<file path="src/rtl/btn_pkg.sv">
// Shared types, timing defaults and width helpers for the push-button conditioner.
package btn_pkg;

  typedef enum logic [1:0] {
    IDLE   = 2'd0,
    HELD   = 2'd1,
    REPEAT = 2'd2
  } ch_state_e;

  localparam int DEF_DB_CYCLES     = 16;
  localparam int DEF_REPEAT_DELAY  = 1000;
  localparam int DEF_REPEAT_PERIOD = 200;

  // Ceiling log2 with a floor of one bit, so every counter has at least one flop.
  function automatic int btn_clog2(input int value);
    int w;
    w = 1;
    while ((1 << w) < value) w++;
    return w;
  endfunction

  function automatic int btn_max(input int a, input int b);
    return (a > b) ? a : b;
  endfunction

endpackage

</file>
<file path="src/rtl/btn_channel.sv">
// One button channel: 2-flop synchroniser, debounce counter, press/release FSM.
// Optional hold auto-repeat is compiled in with BTN_AUTOREPEAT_EN.
module btn_channel
  import btn_pkg::*;
#(
  parameter int DB_CYCLES     = DEF_DB_CYCLES,
  parameter int REPEAT_DELAY  = DEF_REPEAT_DELAY,
  parameter int REPEAT_PERIOD = DEF_REPEAT_PERIOD
) (
  input  logic clk,
  input  logic rst,
  input  logic btn,
  output logic btn_level,
  output logic btn_trig,
  output logic btn_rel,
  output logic btn_repeat
);

  localparam int CNT_W = btn_clog2(DB_CYCLES + 1);
  localparam logic [CNT_W-1:0] CNT_LAST = CNT_W'(DB_CYCLES - 1);

  logic             s1_q;
  logic             s2_q;
  logic [CNT_W-1:0] cnt_q;
  logic [CNT_W-1:0] cnt_d;
  logic             level_q;
  logic             level_d;
  logic             trig_q;
  logic             trig_d;
  logic             rel_q;
  logic             rel_d;
  logic             press_acc;
  logic             rel_acc;
  ch_state_e        state_q;
  ch_state_e        state_d;

  // The counter only advances while the synchronised input disagrees with the
  // accepted level, and the level flips on its last count, so it never wraps.
  always_comb begin
    cnt_d     = '0;
    level_d   = level_q;
    press_acc = 1'b0;
    rel_acc   = 1'b0;
    if (s2_q != level_q) begin
      if (cnt_q == CNT_LAST) begin
        level_d   = s2_q;
        press_acc = s2_q;
        rel_acc   = ~s2_q;
      end else begin
        cnt_d = cnt_q + 1'b1;
      end
    end
  end

`ifdef BTN_AUTOREPEAT_EN
  localparam int HOLD_W = btn_clog2(btn_max(REPEAT_DELAY, REPEAT_PERIOD) + 1);
  localparam logic [HOLD_W-1:0] DELAY_LAST  = HOLD_W'(REPEAT_DELAY - 1);
  localparam logic [HOLD_W-1:0] PERIOD_LAST = HOLD_W'(REPEAT_PERIOD - 1);

  logic [HOLD_W-1:0] hold_q;
  logic [HOLD_W-1:0] hold_d;
  logic              rpt_q;
  logic              rpt_d;

  // A release always wins over a repeat that falls due on the same edge.
  always_comb begin
    state_d = state_q;
    hold_d  = hold_q;
    trig_d  = 1'b0;
    rpt_d   = 1'b0;
    rel_d   = rel_acc;
    case (state_q)
      IDLE: begin
        hold_d = '0;
        if (press_acc) begin
          state_d = HELD;
          trig_d  = 1'b1;
        end
      end
      HELD: begin
        if (rel_acc) begin
          state_d = IDLE;
          hold_d  = '0;
        end else if (hold_q == DELAY_LAST) begin
          state_d = REPEAT;
          trig_d  = 1'b1;
          rpt_d   = 1'b1;
          hold_d  = '0;
        end else begin
          hold_d = hold_q + 1'b1;
        end
      end
      REPEAT: begin
        if (rel_acc) begin
          state_d = IDLE;
          hold_d  = '0;
        end else if (hold_q == PERIOD_LAST) begin
          trig_d = 1'b1;
          rpt_d  = 1'b1;
          hold_d = '0;
        end else begin
          hold_d = hold_q + 1'b1;
        end
      end
      default: begin
        state_d = IDLE;
        hold_d  = '0;
      end
    endcase
  end

  assign btn_repeat = rpt_q;
`else
  always_comb begin
    state_d = state_q;
    trig_d  = 1'b0;
    rel_d   = rel_acc;
    case (state_q)
      IDLE: begin
        if (press_acc) begin
          state_d = HELD;
          trig_d  = 1'b1;
        end
      end
      HELD: begin
        if (rel_acc) state_d = IDLE;
      end
      default: state_d = IDLE;
    endcase
  end

  assign btn_repeat = 1'b0;
`endif

  always_ff @(posedge clk) begin
    if (rst) begin
      s1_q    <= 1'b0;
      s2_q    <= 1'b0;
      cnt_q   <= '0;
      level_q <= 1'b0;
      trig_q  <= 1'b0;
      rel_q   <= 1'b0;
      state_q <= IDLE;
`ifdef BTN_AUTOREPEAT_EN
      hold_q  <= '0;
      rpt_q   <= 1'b0;
`endif
    end else begin
      s1_q    <= btn;
      s2_q    <= s1_q;
      cnt_q   <= cnt_d;
      level_q <= level_d;
      trig_q  <= trig_d;
      rel_q   <= rel_d;
      state_q <= state_d;
`ifdef BTN_AUTOREPEAT_EN
      hold_q  <= hold_d;
      rpt_q   <= rpt_d;
`endif
    end
  end

  assign btn_level = level_q;
  assign btn_trig  = trig_q;
  assign btn_rel   = rel_q;

endmodule

</file>
<file path="src/rtl/btn_conditioner.sv">
// Multi-channel push-button front end; each bit is an independent btn_channel.
// Hold auto-repeat is enabled by defining BTN_AUTOREPEAT_EN.
module btn_conditioner
  import btn_pkg::*;
#(
  parameter int WIDTH         = 1,
  parameter int DB_CYCLES     = DEF_DB_CYCLES,
  parameter int REPEAT_DELAY  = DEF_REPEAT_DELAY,
  parameter int REPEAT_PERIOD = DEF_REPEAT_PERIOD
) (
  input  logic             clk,
  input  logic             rst,
  input  logic [WIDTH-1:0] btn,
  output logic [WIDTH-1:0] btn_level,
  output logic [WIDTH-1:0] btn_trig,
  output logic [WIDTH-1:0] btn_rel,
  output logic [WIDTH-1:0] btn_repeat
);

  for (genvar i = 0; i < WIDTH; i++) begin : g_ch
    btn_channel #(
      .DB_CYCLES     (DB_CYCLES),
      .REPEAT_DELAY  (REPEAT_DELAY),
      .REPEAT_PERIOD (REPEAT_PERIOD)
    ) u_channel (
      .clk        (clk),
      .rst        (rst),
      .btn        (btn[i]),
      .btn_level  (btn_level[i]),
      .btn_trig   (btn_trig[i]),
      .btn_rel    (btn_rel[i]),
      .btn_repeat (btn_repeat[i])
    );
  end

endmodule

</file>
<file path="config.mk">
export PLATFORM = ihp-sg13g2
export DESIGN_NAME = btn_conditioner
export DESIGN_NICKNAME = d
export VERILOG_FILES = /design/src/rtl/btn_pkg.sv /design/src/rtl/btn_channel.sv /design/src/rtl/btn_conditioner.sv
export SDC_FILE = /design/constraint.sdc
export NUM_CORES = 1
export LEC_CHECK = 0
export ABC_AREA = 1
export BUFFER_PORTS_ARGS = -buffer_cell sg13g2_buf_2
export CORE_AREA = 18 18 81 84
export CTS_CLUSTER_DIAMETER = 150
export DETAILED_ROUTE_END_ITERATION = 10
export DIE_AREA = 0 0 99 102
export MAX_ROUTING_LAYER = Metal4
export PLACE_DENSITY = 0.47
export REMOVE_ABC_BUFFERS = 1
export SLEW_MARGIN = 20
export SYNTH_ARGS = -nofsm -noshare
export SYNTH_HDL_FRONTEND = slang
export SYNTH_SLANG_ARGS = --single-unit
</file>
<file path="constraint.sdc">
create_clock -name clk -period 1 [get_ports clk]
set_clock_uncertainty 0.15 [all_clocks]
set_input_delay 0 -clock clk [delete_from_list [all_inputs] [get_ports clk]]
set_output_delay 0 -clock clk [all_outputs]
set_load 0.01 [all_outputs]
</file>
* Word level (Yosys, flattened, before mapping)
Index checks and enable logic that the tools add are counted.
** Cells by class
- Bitwise operators :: 3
- Equality and inequality tests :: 5
- $add $sub $neg :: 1
- Muxes and demuxes :: 8
- Reductions and logical operators :: 5
** Operator list (count)
- $add 5x1->5 const B :: 1
- $eq 5x4->1 const B :: 1
- $mux 1 :: 5
- $mux 2 :: 2
- $ne 2x1->1 const B :: 2
- $pmux 2 s2 :: 1
- $reduce_and 2->1 :: 2
- $not 1->1 :: 3
- $reduce_or 3->1 :: 1
- $eq 2x1->1 const B :: 1
- $logic_not 2->1 :: 1
- $reduce_or 2->1 :: 1
- $ne 1x1->1 :: 1
** Storage, ports and cells
- Output and inout bits :: 4
- Logic and storage cells :: 29
- Register bits :: 12

* Longest topological paths before layout
Gate-level depths: netlist (run 1).
- Depth after elaboration :: 5
- Gate-level depth with buffers :: 6

* Worst setup path after synthesis (run 1)
No wires, ideal clock.
- Kind :: register to register
- Start point :: register g_ch[0].u_channel.level_q
- End point :: register g_ch[0].u_channel.cnt_q[0]
- Cell stages (with the launch flop) :: 6
- Data required time :: 724 ps
- Slack :: 141 ps
- Clock period less this slack :: 859 ps
- Arrival :: 583 ps
- Path through :: dfrbpq_1 -> inv_2 -> nor2_1 -> nand2b_1 -> nand3_1 -> nor2b_1
** On the way
- Word-level cells in the longest chain between the ends :: 3
** Ends and longest elaborated chain
- from (decl) :: line btn_channel.sv:26 : logic level_q;
- from (signal assigned) :: line btn_channel.sv:152 : level_q <= level_d;
- $ne 1x1->1 :: line btn_channel.sv:44 : if (s2_q != level_q) begin
- $not 1->1 (no source line)
- $reduce_or 3->1 (no source line)
- to (signal assigned) :: line btn_channel.sv:151 : cnt_q <= cnt_d;
- to (decl) :: line btn_channel.sv:24 : logic [CNT_W-1:0] cnt_q;
Every way passes these cells.
A chain may end at the register's enable or synchronous reset.

* Worst setup path in the final report (run 1)
- Start point :: input rst
- End point :: register g_ch[0].u_channel.s1_q
** RTL lines
- from (decl) :: line btn_conditioner.sv:12 : input logic rst,
- to (signal assigned) :: line btn_channel.sv:149 : s1_q <= btn;
- to (decl) :: line btn_channel.sv:22 : logic s1_q;
No word-level cell between the ends.

==> results of run 1 <==
==> cells in the mapped netlist, drive strengths merged <==
| cell type | number | area (um^2) |
|---|---|---|
| buf | 1 | 7.258 |
| nand2b | 1 | 9.072 |
| tielo | 1 | 7.258 |
| xor2 | 1 | 14.52 |
| nand2 | 7 | 58.06 |
| inv | 8 | 45.36 |
| dfrbpq | 11 | 538.9 |
| nor2b | 8 | 72.58 |
| nor3 | 2 | 25.40 |
| nand3 | 5 | 45.36 |
| nor2 | 6 | 47.17 |
| xnor2 | 1 | 14.52 |
| tiehi | 1 | 7.258 |
==> registers in the layout, indices dropped and copies added (netlist names) <==
signal and cells:
g_ch.u_channel.cnt_q 5, g_ch.u_channel.btn_level 1, g_ch.u_channel.s1_q 1, g_ch.u_channel.btn_trig 1, g_ch.u_channel.btn_rel 1, g_ch.u_channel.state_q 1
g_ch.u_channel.s2_q 1
==> timing repair <==
item                                    CTS  global route
gates resized for setup                   0             6
hold buffers                              3             0
hold endpoints to repair                  7             0
endpoints found under the setup margin    0             9
setup buffers                             0             4
==> cells by family (layout without fill, tap and decap cells) <==
logic type,after synthesis,count (layout)
buffers and inverters,9,24
xor gates and xnor gates,2,2
and+or+nand+nor,29,29
DFF,11,11
other,2,12
==> final timing paths <==
path	from	to	slack, ns
min reg2reg	g_ch[0].u_channel.s1_q	g_ch[0].u_channel.s2_q	0.12
min	g_ch[0].u_channel.s1_q	g_ch[0].u_channel.s2_q	0.12
max	rst	g_ch[0].u_channel.s1_q	0.04
max reg2reg	g_ch[0].u_channel.btn_level	g_ch[0].u_channel.cnt_q[1]	0.08
==> through the flow <==
stage / util, % / hold WS (ns) / setup WS [ns] / cell area (um^2) / cells
after floorplan: - / -0.09722 / 0.1408 / 958.0 / 62
after global placement: 25.02 / 0.004074 / 0.02960 / 1003 / 67
after detailed placement: 25.02 / 0.009066 / 0.03649 / 1003 / 67
after CTS: 27.06 / 0.1269 / 0.003272 / 1085 / 74
after global routing: 28.19 / 0.1443 / 0.004816 / 1130 / 78
final: 28.19 / 0.1205 / 0.04021 / 1130 / 78
==> power by group through the flow <==
| stage | sequential (W) | clock [W] | combinational, W |
|---|---|---|---|
| finish | 0.000597 | 0.000156 | 0.0000261 |
| global route | 0.000595 | 0.000180 | 0.0000292 |
| CTS | 0.000595 | 0.000164 | 0.0000240 |
| detailed placement | 0.000607 | 0 | 0.0000172 |
| global placement | 0.000607 | 0 | 0.0000172 |
| floorplan | 0.000607 | 0 | 0.0000119 |
==> cell type report <==
class / instances / area share, %
Timing Repair Buffer: 12 / 11.40
Clock buffer: 3 / 2.408
Clock inverter: 1 / 0.4815
Multi-Input combinational cell: 31 / 25.68
Tie cell: 12 / 7.705
Inverter: 8 / 4.013
Sequential cell: 11 / 48.31
==> per-layer routing <==
layer / up-vias / GRT usage (%) / routed length, um
Metal1: 203 / - / -
Metal4: 0 / 0 / 0
Metal2: 128 / 3.855 / 637
Metal3: 0 / 3.196 / 485
Metal5: - / - / 0
==> worst reg2reg max path, stage by stage, from the launching register on <==
cell and delay (ns):
dfrbpq_2 0.22, inv_2 0.04, nor2_2 0.05, nand2b_1 0.09, nand3_1 0.17, nor2b_1 0.09
==> results.ini, run 1 <==
[outcome]
status = completed

[global_routing]
grt_max_degree = 8
grt_pass1_wl_um = 1814
antenna_found_initial = 0
grt_pass1_vias = 338
grt-ovfl-total = 0
grt_use_total_pct = 2.419

[setup_path]
crit_path_frequent_cell = dlygate4sd3_1
max_stage_delay_ns = 0.36
crit_family = buffers and inverters
cp.required_ns = 0.90
path_buf_inv = 3
end_kind = register
cp_max_fo = 7
start_kind = primary input
crit_chain = dlygate4sd3_1, buf_4, nor2b_1, dlygate4sd3_1
crit_cells = 4
worstSetupPathType = in2reg
ff2ff_path_depth = 5
critPathSlowestCell = dlygate4sd3_1
cp_data_arrival_time_ns = 0.86

[logic_synthesis]
synth_comb_area_leader = simple AND/OR/NAND/NOR gates
yosysWarnings = 1
synth_area_um2 = 892.7
avgSynthCellArea_um2 = 16.84
seq_area_frac_synth_pct = 60.37
synth.distinct_cells = 17
ys_seq_elements = 11
synth_xor_xnor_area_share_pct = 3.252
synthCells = 53
yosys.area_share.simple_pct = 28.86
synth.area.mux_share_pct = 0
synth_compound_area_share_pct = 0

[job]
maxCapViolCount = 0

[clock_network]
clk_pin_slew_ns = 0.07
numCtsBuffers = 3
clkSinkCount = 11
cts_buffer_depth = 2
cts_tree = built
cts_root_buffer = buf_2
clock_latency_ns = 0.16
cts-htree-levels = 1

[power]
vdd.ir_drop.worst_mv = 2.329
combPwrFrac_pct = 3.4
p_total_w = 0.0007786
power_frac_seq_pct = 76.7
clockPowerShare_pct = 20.0
swShare_pct = 13.63
p_int_w = 0.0006723
powerDensity_nw_per_um2 = 688.8
switchingPower_w = 0.0001061
p_leak_nw = 182.8

[detailed_routing]
vias_per_cell = 4.244
avgRoutedWirePerCell_um = 14.38
num_vias = 331
ant_nets = 0
drt_iter0_drc = 27
firstDrtPassIters = 3
drt-total-wl_um = 1122
drc = 0

[cells_and_area]
n_fill_cell = 281
num_antenna_cells = 0
drive_gt1_share_pct = 23.08
area_growth_pct = 26.63
multiInputGateArea_um2 = 290.3
seqCellArea_um2 = 546.1
final_common_cell = tiehi
fin_nets = 82
layout_common_cells = tiehi (11), inv_1 (8), nor2b_1 (8)

[placed_design]
io_buffers = 5
gp_congestion = 0.5679
dp_hpwl_um = 851.3

[hold_path]
hp-class = reg2reg
hold_depth = 1

[floorplan]
nWellTaps = 0
start_util_pct = 22.26
dieArea_um2 = 10100
die_w_um = 99
die_h_um = 102
rows = 17
boundaryPins = 7
core_area_um2 = 4010

[sta]
fanout_violations = 0
setup_viol = 0
rsz0062_at_grt = no
fmax_mhz = 1042
setup-tns-final_ns = 0
fin_crit_sh_pct = 95.98
final-hold-violation-count = 0
worstMarginPinSlew_ns = 0.1755
timing.slew.headroom_pct = 93.00
fin_crit_ns = 0.9598
drv_slew = 0

Note: power is estimated with default switching activity, not from simulation.
==> inputs of run 2 (changes only) <==
--- a/config.mk
+++ b/config.mk
@@ -13,6 +13,7 @@
 export DIE_AREA = 0 0 99 102
 export MAX_ROUTING_LAYER = Metal4
 export PLACE_DENSITY = 0.47
+export RECOVER_POWER = 25
 export REMOVE_ABC_BUFFERS = 1
 export SLEW_MARGIN = 20
 export SYNTH_ARGS = -nofsm -noshare
==> results.ini, run 2 (synthesized netlist as in run 1, its figures left out) <==
[sta]
rsz0062_at_grt = no
timing.slew.headroom_pct = 93.00
worstMarginPinSlew_ns = 0.1755
worst_slack_ns = 0.04021
fmax_mhz = 1042
fanout_violations = 0
drv_slew = 0
final-hold-violation-count = 0
fin_crit_ns = 0.9598
setup-tns-final_ns = 0
fin_crit_sh_pct = 95.98
setup_viol = 0

[power]
switchingPower_w = 0.0001061
vdd.ir_drop.worst_mv = 2.329
clockPowerShare_pct = 20.0
powerDensity_nw_per_um2 = 689.9
swShare_pct = 13.63
p_int_w = 0.0006723
power_frac_seq_pct = 76.7
p_leak_nw = 182.7
combPwrFrac_pct = 3.4

[hold_path]
hp-class = reg2reg
hold_depth = 1
whs_endpoint = g_ch[0].u_channel.s2_q
hp-start = g_ch[0].u_channel.s1_q

[clock_network]
cts_tree = built
cts_root_buffer = buf_2
cts_buffer_depth = 2
numCtsBuffers = 3
clock_latency_ns = 0.16
clkSinkCount = 11
clk_pin_slew_ns = 0.07
cts-htree-levels = 1

[detailed_routing]
vias_per_cell = 4.244
ant_nets = 0
firstDrtPassIters = 3
drt_iter0_drc = 28
avgRoutedWirePerCell_um = 14.37
drt-total-wl_um = 1121
drc = 0
wl_metal4_um = 0
metal2_length_um = 635
top_layer = Metal3
num_vias = 331
metal3WireLength_um = 486

[outcome]
status = completed

[global_routing]
grt_use_total_pct = 2.419
grt_pass1_vias = 338
grt_pass1_wl_um = 1814
grt_max_degree = 8
grt-ovfl-total = 0
antenna_found_initial = 0

[setup_path]
cp_data_arrival_time_ns = 0.86
crit_path_frequent_cell = dlygate4sd3_1
cp.required_ns = 0.90
regToRegEndpoint = g_ch[0].u_channel.cnt_q[1]
end_kind = register
worstSetupPathType = in2reg
r2r_slack_ns = 0.08
critPathSlowestCell = dlygate4sd3_1
max_stage_delay_ns = 0.36
ff2ff_path_depth = 5
crit_family = buffers and inverters
reg2reg_from = g_ch[0].u_channel.btn_level
path_buf_inv = 3
cp_max_fo = 7
start_kind = primary input
crit_chain = dlygate4sd3_1, buf_4, nor2b_1, dlygate4sd3_1

[placed_design]
dp_cells = 67
dp_slack_ns = 0.03649
io_buffers = 5
post_dp_cell_area_um2 = 1003
gp_congestion = 0.5679
dp_hpwl_um = 851.3

[cells_and_area]
drive_gt1_share_pct = 21.79
area_growth_pct = 26.42
n_fill_cell = 281
final_cells = 78
layout_common_cells = tiehi (11), inv_1 (8), nor2b_1 (8)
final_common_cell = tiehi
post-route-cell-area_um2 = 1129
num_antenna_cells = 0
largest_register_ffs = 5
top_register = g_ch.u_channel.cnt_q
fin_nets = 82

[floorplan]
core_area_um2 = 4010
rows = 17
start_util_pct = 22.26
nWellTaps = 0
die_w_um = 99
boundaryPins = 7
dieArea_um2 = 10100
die_h_um = 102

[job]
maxCapViolCount = 0

run 2: changes by cell type in the layout (fill, tap and decap cells not counted):
cell,before,now
buf_1,4,5
buf_2,7,6
run 2: layer usage:
layer / vias up / GRT usage [%]
Metal5: - / -
Metal3: 0 / 3.196
Metal2: 128 / 3.855
Metal1: 203 / -
Metal4: 0 / 0
run 2: worst reg2reg max path, stage by stage, from the launching register on:
cell and delay, ns:
dfrbpq_2 0.22, inv_2 0.04, nor2_2 0.05, nand2b_1 0.09
nand3_1 0.17, nor2b_1 0.09
run 2: cell type report:
type | count | area (um^2) | share of cell area (%)
clock buffers | 3 | 27.22 | 2.412
clock inverters | 1 | 5.443 | 0.4823
multi-input cells | 31 | 290.3 | 25.72
repair buffers | 12 | 127.0 | 11.25
flip-flops and latches | 11 | 546.1 | 48.39
inverters | 8 | 45.36 | 4.019
tie cells | 12 | 87.09 | 7.717
run 2: repair_timing:
item                                    CTS  global route
hold endpoints to repair                  7             0
hold buffers                              3             0
gates resized for setup                   0             6
setup buffers                             0             4
endpoints found under the setup margin    0             9
run 2: worst max-delay path by stage:
stage,from,end,slack [ns],cells after the start
after floorplan,g_ch[0].u_channel.btn_level,g_ch[0].u_channel.cnt_q[0],0.14,5
after global placement,g_ch[0].u_channel.btn_level,g_ch[0].u_channel.cnt_q[3],0.03,5
after detailed placement,g_ch[0].u_channel.btn_level,g_ch[0].u_channel.cnt_q[0],0.04,5
after CTS,g_ch[0].u_channel.btn_level,g_ch[0].u_channel.cnt_q[0],0.003,5
after global routing,g_ch[0].u_channel.cnt_q[1],g_ch[0].u_channel.cnt_q[3],0.005,5
final,rst,g_ch[0].u_channel.s1_q,0.04,4
run 2: power groups by stage:
stage	combinational (W)	sequential, W	clock, W
after global placement	0.0000172	0.000607	0
after detailed placement	0.0000172	0.000607	0
after floorplan	0.0000119	0.000607	0
after CTS	0.0000240	0.000595	0.000164
final	0.0000261	0.000597	0.000156
after global routing	0.0000292	0.000595	0.000180
run 2: per-stage QoR:
stage	hold WS, ns	power (W)	util [%]
6_report	0.1205	0.0007786	28.14
5_1_grt	0.1443	0.0008046	28.14
4_1_cts	0.1269	0.0007834	27.06
3_5_place_dp	0.009066	0.0006247	25.02
3_3_place_gp	0.004074	0.0006246	25.02
2_1_floorplan	-0.09722	0.0006190	-
==> inputs of run 3 (changes only) <==
--- a/config.mk
+++ b/config.mk
@@ -11,7 +11,6 @@
 export CTS_CLUSTER_DIAMETER = 150
 export DETAILED_ROUTE_END_ITERATION = 10
 export DIE_AREA = 0 0 99 102
-export MAX_ROUTING_LAYER = Metal4
 export PLACE_DENSITY = 0.47
 export RECOVER_POWER = 25
 export REMOVE_ABC_BUFFERS = 1
==> results.ini, run 3 (synthesized netlist as in run 1, its figures left out) <==
[floorplan]
start_util_pct = 22.26
die_w_um = 99
boundaryPins = 7
dieArea_um2 = 10100
rows = 17
nWellTaps = 0
die_h_um = 102
core_area_um2 = 4010

[placed_design]
dp_slack_ns = 0.03649
gp_congestion = 0.4567
dp_hpwl_um = 851.3
dp_cells = 67
io_buffers = 5
post_dp_cell_area_um2 = 1003

[job]
maxCapViolCount = 0

[sta]
drv_slew = 0
hold_slack_ns = 0.1206
worst_slack_ns = 0.04033
worstMarginPinSlew_ns = 0.1682
fin_crit_sh_pct = 95.97
fanout_violations = 0
setup_viol = 0
fmax_mhz = 1042
timing.slew.headroom_pct = 93.29
final-hold-violation-count = 0
fin_crit_ns = 0.9597

[cells_and_area]
final_common_cell = tiehi
fin_nets = 81
final_cells = 77
largest_register_ffs = 5
n_fill_cell = 282
drive_gt1_share_pct = 22.08
multiInputGateArea_um2 = 290.3
post-route-cell-area_um2 = 1121
layout_common_cells = tiehi (11), inv_1 (8), nor2b_1 (8)
area_growth_pct = 25.61
seqCellArea_um2 = 546.1
num_antenna_cells = 0
top_register = g_ch.u_channel.cnt_q

[detailed_routing]
firstDrtPassIters = 3
drt-total-wl_um = 1110
ant_nets = 0
drc = 0
avgRoutedWirePerCell_um = 14.42
num_vias = 332
vias_per_cell = 4.312
drt_iter0_drc = 30

[power]
combPwrFrac_pct = 3.3
p_leak_nw = 183.0
clockPowerShare_pct = 19.9
power_frac_seq_pct = 76.8
p_int_w = 0.0006721
vdd.ir_drop.worst_mv = 2.329
powerDensity_nw_per_um2 = 693.5
swShare_pct = 13.55
switchingPower_w = 0.0001054

[setup_path]
cp_data_arrival_time_ns = 0.86
cp_max_fo = 7
end_kind = register
cp.required_ns = 0.90
worstSetupPathType = in2reg
start_kind = primary input

[global_routing]
grt_pass1_wl_um = 1800
grt_pass1_vias = 338
grt_max_degree = 8
grt-ovfl-total = 0
antenna_found_initial = 0
grt_use_total_pct = 1.742

[clock_network]
cts-htree-levels = 1
clkSinkCount = 11
cts_root_buffer = buf_2
cts_buffer_depth = 2
numCtsBuffers = 3
clock_latency_ns = 0.16
cts_tree = built
clk_pin_slew_ns = 0.07

[hold_path]
hp-class = reg2reg

[outcome]
status = completed

==> run 3: cell types whose count changed in the layout (fill, tap and decap cells not counted) <==
| cell | change |
|---|---|
| buf_1 | -1 |
==> run 3: critical path: stages <==
cell           delay [ns]
dlygate4sd3_1        0.36
buf_4                0.09
nor2b_1              0.05
dlygate4sd3_1        0.36
==> run 3: area by class of cell <==
cell class	instances	share of cell area, %
clock inverters	1	0.4854
multi-input cells	31	25.89
clock buffers	3	2.427
tie cells	12	7.767
flip-flops and latches	11	48.71
inverters	8	4.045
repair buffers	11	10.68
==> run 3: per-stage QoR <==
| stage | TNS, ns | total power [W] | util [%] |
|---|---|---|---|
| floorplan | 0 | 0.0006190 | - |
| global placement | 0 | 0.0006246 | 25.02 |
| detailed placement | 0 | 0.0006247 | 25.02 |
| CTS | 0 | 0.0007834 | 27.06 |
| global route | -0.005321 | 0.0008027 | 27.96 |
| finish | 0 | 0.0007776 | 27.96 |
==> run 3: routing by layer <==
metal   wire (um)  track usage [%]
Metal2        620            3.761
Metal3        490            3.233
Metal4          0                0
Metal5          0                0
==> run 3: timing repair <==
action	4_1_cts	5_1_grt
resized for setup	0	6
hold buffers	3	0
setup buffers	0	3
endpoints found under the hold margin	7	0
endpoints found under the setup margin	0	9
==> run 3: worst paths after layout <==
| check | start | to | slack [ns] | cells past startpoint |
|---|---|---|---|---|
| setup / recovery | rst | g_ch[0].u_channel.s1_q | 0.04 | 4 |
| hold / removal | g_ch[0].u_channel.s1_q | g_ch[0].u_channel.s2_q | 0.12 | 1 |
| setup reg to reg | g_ch[0].u_channel.btn_level | g_ch[0].u_channel.cnt_q[3] | 0.09 | 5 |
| hold reg to reg | g_ch[0].u_channel.s1_q | g_ch[0].u_channel.s2_q | 0.12 | 1 |
==> run 3: power by group through the flow <==
stage / Clock [W] / Sequential, W / Combinational (W)
6_report: 0.000155 / 0.000597 / 0.0000256
3_3_place_gp: 0 / 0.000607 / 0.0000172
2_1_floorplan: 0 / 0.000607 / 0.0000119
3_5_place_dp: 0 / 0.000607 / 0.0000172
4_1_cts: 0.000164 / 0.000595 / 0.0000240
5_1_grt: 0.000179 / 0.000595 / 0.0000286
